==> src/rtl/alu_arbiter.sv <==
// rtl/alu_arbiter.sv - round-robin two-port scheduler driving a shared combinational ALU
// Optional: define ALU_ARB_DIV0_CHECK_EN to answer divide-by-zero with an error response.
module alu_arbiter #(
  parameter int WIDTH       = 8,
  parameter int EXEC_CYCLES = 1
) (
  input  logic             clk,
  input  logic             rst,
  input  logic             req0_valid,
  output logic             req0_ready,
  input  logic [WIDTH-1:0] req0_a,
  input  logic [WIDTH-1:0] req0_b,
  input  logic [1:0]       req0_op,
  input  logic             req0_cin,
  input  logic             req1_valid,
  output logic             req1_ready,
  input  logic [WIDTH-1:0] req1_a,
  input  logic [WIDTH-1:0] req1_b,
  input  logic [1:0]       req1_op,
  input  logic             req1_cin,
  output logic             rsp0_valid,
  input  logic             rsp0_ready,
  output logic             rsp1_valid,
  input  logic             rsp1_ready,
  output logic [WIDTH-1:0] rsp_res,
  output logic             rsp_cout,
  output logic             rsp_err,
  output logic [WIDTH-1:0] alu_in1,
  output logic [WIDTH-1:0] alu_in2,
  output logic [1:0]       alu_opSel,
  output logic             alu_cin,
  input  logic [WIDTH-1:0] alu_res,
  input  logic             alu_cout,
  output logic             busy,
  output logic             grant_id
);

  typedef enum logic [1:0] {IDLE, EXEC, RESP} state_t;

  localparam logic [3:0] CNT_INIT = 4'(EXEC_CYCLES - 1);

  state_t           state_q, state_d;
  logic             rr_q, rr_d;
  logic             grant_q, grant_d;
  logic [3:0]       cnt_q, cnt_d;
  logic [WIDTH-1:0] in1_q, in1_d, in2_q, in2_d;
  logic [1:0]       op_q, op_d;
  logic             cin_q, cin_d;
  logic [WIDTH-1:0] res_q, res_d;
  logic             cout_q, cout_d;
  logic             err_q, err_d;

  logic             any_req, pick, div0;
  logic [WIDTH-1:0] sel_a, sel_b;
  logic [1:0]       sel_op;
  logic             sel_cin;

  // Round-robin only matters on contention; a lone requester always wins.
  always_comb begin
    any_req = req0_valid | req1_valid;
    pick    = (req0_valid & req1_valid) ? rr_q : req1_valid;
    sel_a   = pick ? req1_a   : req0_a;
    sel_b   = pick ? req1_b   : req0_b;
    sel_op  = pick ? req1_op  : req0_op;
    sel_cin = pick ? req1_cin : req0_cin;
  end

`ifdef ALU_ARB_DIV0_CHECK_EN
  assign div0 = (sel_op == 2'b11) && (sel_b == '0);
`else
  assign div0 = 1'b0;
`endif

  always_comb begin
    state_d    = state_q;
    rr_d       = rr_q;
    grant_d    = grant_q;
    cnt_d      = cnt_q;
    in1_d      = in1_q;
    in2_d      = in2_q;
    op_d       = op_q;
    cin_d      = cin_q;
    res_d      = res_q;
    cout_d     = cout_q;
    err_d      = err_q;
    req0_ready = 1'b0;
    req1_ready = 1'b0;
    case (state_q)
      IDLE: begin
        if (any_req) begin
          req0_ready = ~pick;
          req1_ready = pick;
          grant_d    = pick;
          if (div0) begin
            // ALU operands are left untouched; the response is synthesised here.
            res_d   = '1;
            cout_d  = 1'b0;
            err_d   = 1'b1;
            state_d = RESP;
          end else begin
            in1_d   = sel_a;
            in2_d   = sel_b;
            op_d    = sel_op;
            cin_d   = sel_cin;
            err_d   = 1'b0;
            cnt_d   = CNT_INIT;
            state_d = EXEC;
          end
        end
      end
      EXEC: begin
        if (cnt_q == 4'd0) begin
          res_d   = alu_res;
          cout_d  = alu_cout;
          state_d = RESP;
        end else begin
          cnt_d = cnt_q - 4'd1;
        end
      end
      RESP: begin
        if (grant_q ? rsp1_ready : rsp0_ready) begin
          rr_d    = ~grant_q;
          state_d = IDLE;
        end
      end
      default: state_d = IDLE;
    endcase
  end

  always_ff @(posedge clk or posedge rst) begin
    if (rst) begin
      state_q <= IDLE;
      rr_q    <= 1'b0;
      grant_q <= 1'b0;
      cnt_q   <= 4'd0;
      in1_q   <= '0;
      in2_q   <= '0;
      op_q    <= 2'b00;
      cin_q   <= 1'b0;
      res_q   <= '0;
      cout_q  <= 1'b0;
      err_q   <= 1'b0;
    end else begin
      state_q <= state_d;
      rr_q    <= rr_d;
      grant_q <= grant_d;
      cnt_q   <= cnt_d;
      in1_q   <= in1_d;
      in2_q   <= in2_d;
      op_q    <= op_d;
      cin_q   <= cin_d;
      res_q   <= res_d;
      cout_q  <= cout_d;
      err_q   <= err_d;
    end
  end

  assign rsp0_valid = (state_q == RESP) && !grant_q;
  assign rsp1_valid = (state_q == RESP) && grant_q;
  assign rsp_res    = res_q;
  assign rsp_cout   = cout_q;
  assign rsp_err    = err_q;
  assign alu_in1    = in1_q;
  assign alu_in2    = in2_q;
  assign alu_opSel  = op_q;
  assign alu_cin    = cin_q;
  assign busy       = (state_q != IDLE);
  assign grant_id   = grant_q;

endmodule

==> config.mk <==
export PLATFORM = asap7
export DESIGN_NAME = alu_arbiter
export DESIGN_NICKNAME = d
export VERILOG_FILES = /design/src/rtl/alu_arbiter.sv
export SDC_FILE = /design/constraint.sdc
export NUM_CORES = 1
export LEC_CHECK = 0
export BUFFER_PORTS_ARGS = -buffer_cell BUFx4_ASAP7_75t_R
export CORE_MARGIN = 0.5
export CORE_UTILIZATION = 49
export CORNER = WC
export DETAILED_ROUTE_END_ITERATION = 7
export PLACE_DENSITY = 0.77
export SYNTH_ARGS = -nofsm -noshare
export SYNTH_HDL_FRONTEND = slang
export SYNTH_SLANG_ARGS = --single-unit
==> constraint.sdc <==
# times in ps, capacitances in fF
create_clock -name clk -period 450 [get_ports clk]
set_input_delay 45 -clock clk [delete_from_list [all_inputs] [get_ports clk]]
set_output_delay 45 -clock clk [all_outputs]
set_load 3 [all_outputs]
==> results.md <==
* Result of the run: completed
* First-iteration detailed-routing DRC count at 71
* Total Routing Usage GR at 10.4%
* Crit path capture type: primary output
* Peak per-stage delay on the critical path at 111 ps
* Maximum clock frequency at 2.37 GHz
* Synthesized area at 26.1 um^2
* M4 WL at 83 um
* Data required time at the worst endpoint at 405 ps
* R2r worst-path depth at 3
* Pwr per Cell Area at 11300 nW/um^2
* Count of yosys warnings during synthesis at 1
* Reported max-cap violation count at 0
* Reg2reg setup slack at 63 ps
* Type of origin of the critical path: register
* Count of boundary I/O pins at 88
* TritonCTS clock tree: built
* Antenna violation net count after detailed routing at 0
* Post-detailed-placement cell area at 37.3 um^2
* Worst vdd ir at 2.39 mV
* Slew of the pin with the lowest slew margin at 251 ps
* Syn Inst Count at 168
* Cell-by-cell trace of the critical path: AND2x4, INVx3, AOI211x1, BUFx2, BUFx4
* Detail-routed via count per cell at 6.28
* Instance count along the most critical hold path at 3
* Max_slew headroom at 21.7%
* Number of levels in the clock H-tree at 2
* Final number of hold-violating endpoints at 0
* Crit-path slowest cell: DFFASRHQNx1_ASAP7_75t_R
* Root buffer selected by CTS: BUFx2_ASAP7_75t_R
* Clock sink total at 36
* Total iterations of the first detailed-routing run at 4
* Post-CTS clock slew at the launch and capture registers of the worst setup and hold paths at 49 ps
* I/O Buffers at 86
* Vertical die dimension at 8.30 um
* Clock latency at the later pin of the worst-skew pair at 76 ps
* Number of different library cells in the post-synthesis netlist at 25
* Final weighted congestion in routability-driven placement at 0.535
* Highest routing layer actually used: M5
* Highest net fanout along the worst path at 11
* Maximum buffer depth of the clock tree at 2
* Inserted Clock Buffers at 5
* Hold-fix buffers, CTS at 0
* CP Class: register to primary output
* Multi-input gate area at 9.36 um^2
* Area added between synthesis and finish at 46.5%
* Class of the most critical hold timing path: input pin to register
* Crit path time final at 422 ps
* Sum of M3 wire segment lengths after detailed routing at 263 um
* Post-synthesis sequential element count at 36
* Initial Utilization at 51.4%
* Pin count of the biggest net entering global routing at 37
* Via count of the first global-routing pass at 2063
* WL M2 at 191 um
* Die area at 68.9 um^2
* Layout Nets at 345
* Post-route DRC at 0
* Finished Cell Area at 38.2 um^2
* Wire length of the first global-routing pass at 881 um
* Fraction of final layout cells sized beyond drive strength 1 at 44.4%
* Most frequent standard cell in the layout excluding fill and tap cells: BUFx4_ASAP7_75t_R
* Final period util at 93.8%
* Data arrival time of the critical path at 377 ps
* FILL cells at 278
* Die width at 8.30 um
* Global-route congestion overflow total at 0
* Unrepaired setup endpoints after global routing: no
* Reported leakage power at 379 nW
* Final antenna diode count at 0
* Setup TNS Final at 0 ps
* Fraction of the core area covered by cells at the end of the flow at 75.3%
* Vias at 2165
* Placeable core region at 50.8 um^2
* Final setup violation count at 0
* Site row count at 26
* Avg Cell Area, Syn at 0.155 um^2
* Final clock skew at 8.18 ps
* Post-Route WL at 567 um
* Seq. cell area at 13.6 um^2
* Commonest non-fill, non-tap cells in the layout: BUFx4_ASAP7_75t_R, INVx1_ASAP7_75t_R, DFFASRHQNx1_ASAP7_75t_R, TIEHIx1_ASAP7_75t_R, AO222x2_ASAP7_75t_R
* Final HPWL from detailed placement at 410 um
* Number of max-slew violations in the final report at 0
* Share of the yosys chip area belonging to registers at 52.3%
* Average wire length per cell after detail routing at 1.64 um
==> repair_timing <==
| item | CTS | global route |
|---|---|---|
| pin swaps | 0 | 1 |
| gates resized for setup | 1 | 1 |
| cloned | 0 | 1 |
| setup endpoints to repair | 4 | 3 |
| setup buffers | 1 | 0 |
==> Yosys cell counts (all sizes together) <==
library cell / count / area, um^2
DFFASRHQN: 36 / 13.6
AO222: 19 / 3.32
INV: 47 / 2.08
NAND2: 3 / 0.262
AOI21: 9 / 1.05
AOI211: 2 / 0.350
AO211: 1 / 0.233
AND4: 12 / 1.22
AND3: 4 / 0.350
AOI22: 1 / 0.146
NAND3: 2 / 0.321
OAI21: 3 / 0.350
OR3: 3 / 0.262
AO21: 3 / 0.262
TIELO: 1 / 0.0437
OR4: 4 / 0.408
OA211: 2 / 0.233
AND2: 2 / 0.233
TIEHI: 1 / 0.0437
BUF: 12 / 1.05
AO31: 1 / 0.233
==> layer usage <==
| metal | track usage (%) | up-vias |
|---|---|---|
| M4 | 4.59 | 46 |
| M1 | - | 802 |
| M3 | 19.7 | 194 |
| M2 | 23.2 | 1123 |
| M5 | 4.09 | 0 |
| M6 | 0 | 0 |
| M7 | 0 | - |
==> kinds of logic (layout without fill, tap and decap cells) <==
| logic type | Yosys count | count (layout) | share of synthesized area (%) |
|---|---|---|---|
| buffers and inverters | 59 | 148 | 12.0 |
| other | 2 | 37 | 0.335 |
| AND/OR/NAND/NOR | 30 | 30 | 11.7 |
| AO/OA/AOI/OAI | 41 | 42 | 23.7 |
| flip-flops | 36 | 36 | 52.3 |
==> stage by stage <==
| stage | worst slack (ps) | hold WS [ps] | cells | total power [mW] |
|---|---|---|---|---|
| 6_report | 27.8 | 10.6 | 345 | 0.432 |
| 5_1_grt | 9.91 | 3.48 | 345 | 0.446 |
| 4_1_cts | 9.77 | 7.58 | 344 | 0.431 |
| 3_5_place_dp | 63.8 | 84.9 | 335 | 0.390 |
| 3_3_place_gp | 65.6 | 84.5 | 335 | 0.388 |
| 2_1_floorplan | 117 | 65.5 | 203 | 0.314 |
==> worst max-delay path, delay by kind of cell (launching register included) <==
kind            cells  cell delay (ps)
buf+inv             3              128
simple gates        1               45
flops               1              111
compound gates      1               15
==> worst paths after layout <==
| kind | startpoint | to |
|---|---|---|
| min in group asynchronous | rst | alu_in2[7] |
| setup / recovery | state_q[1] | req1_ready |
| setup reg to reg | cnt_q[1] | rsp_res[0] |
| hold reg to reg | rsp_res[4] | rsp_res[4] |
| hold / removal | rsp1_ready | rr_q |
| max in group asynchronous | rst | cnt_q[2] |
==> power breakdown <==
| part | internal, mW | leakage, nW | switching, mW | total, mW |
|---|---|---|---|---|
| combinational | 0.123 | 284 | 0.129 | 0.252 |
| sequential | 0.121 | 84.4 | 0.0177 | 0.139 |
| clock | 0.0180 | 9.90 | 0.0225 | 0.0405 |
==> registers in the layout, summed over array words and instances (netlist names) <==
name	flops
alu_cin	1
alu_opSel	2
rsp_res	8
cnt_q	4
alu_in1	8
state_q	2
alu_in2	8
rr_q	1
rsp_cout	1
grant_id	1
==> layout make-up <==
cell class / instances / share of cell area [%]
repair buffers: 93 / 24.3
clock buffers: 8 / 1.79
inverters: 47 / 5.53
flip-flops and latches: 36 / 35.7
well taps: 52 / 3.96
tie cells: 37 / 4.23
multi-input cells: 72 / 24.5
No activity file was read; power rests on OpenSTA's default activity.
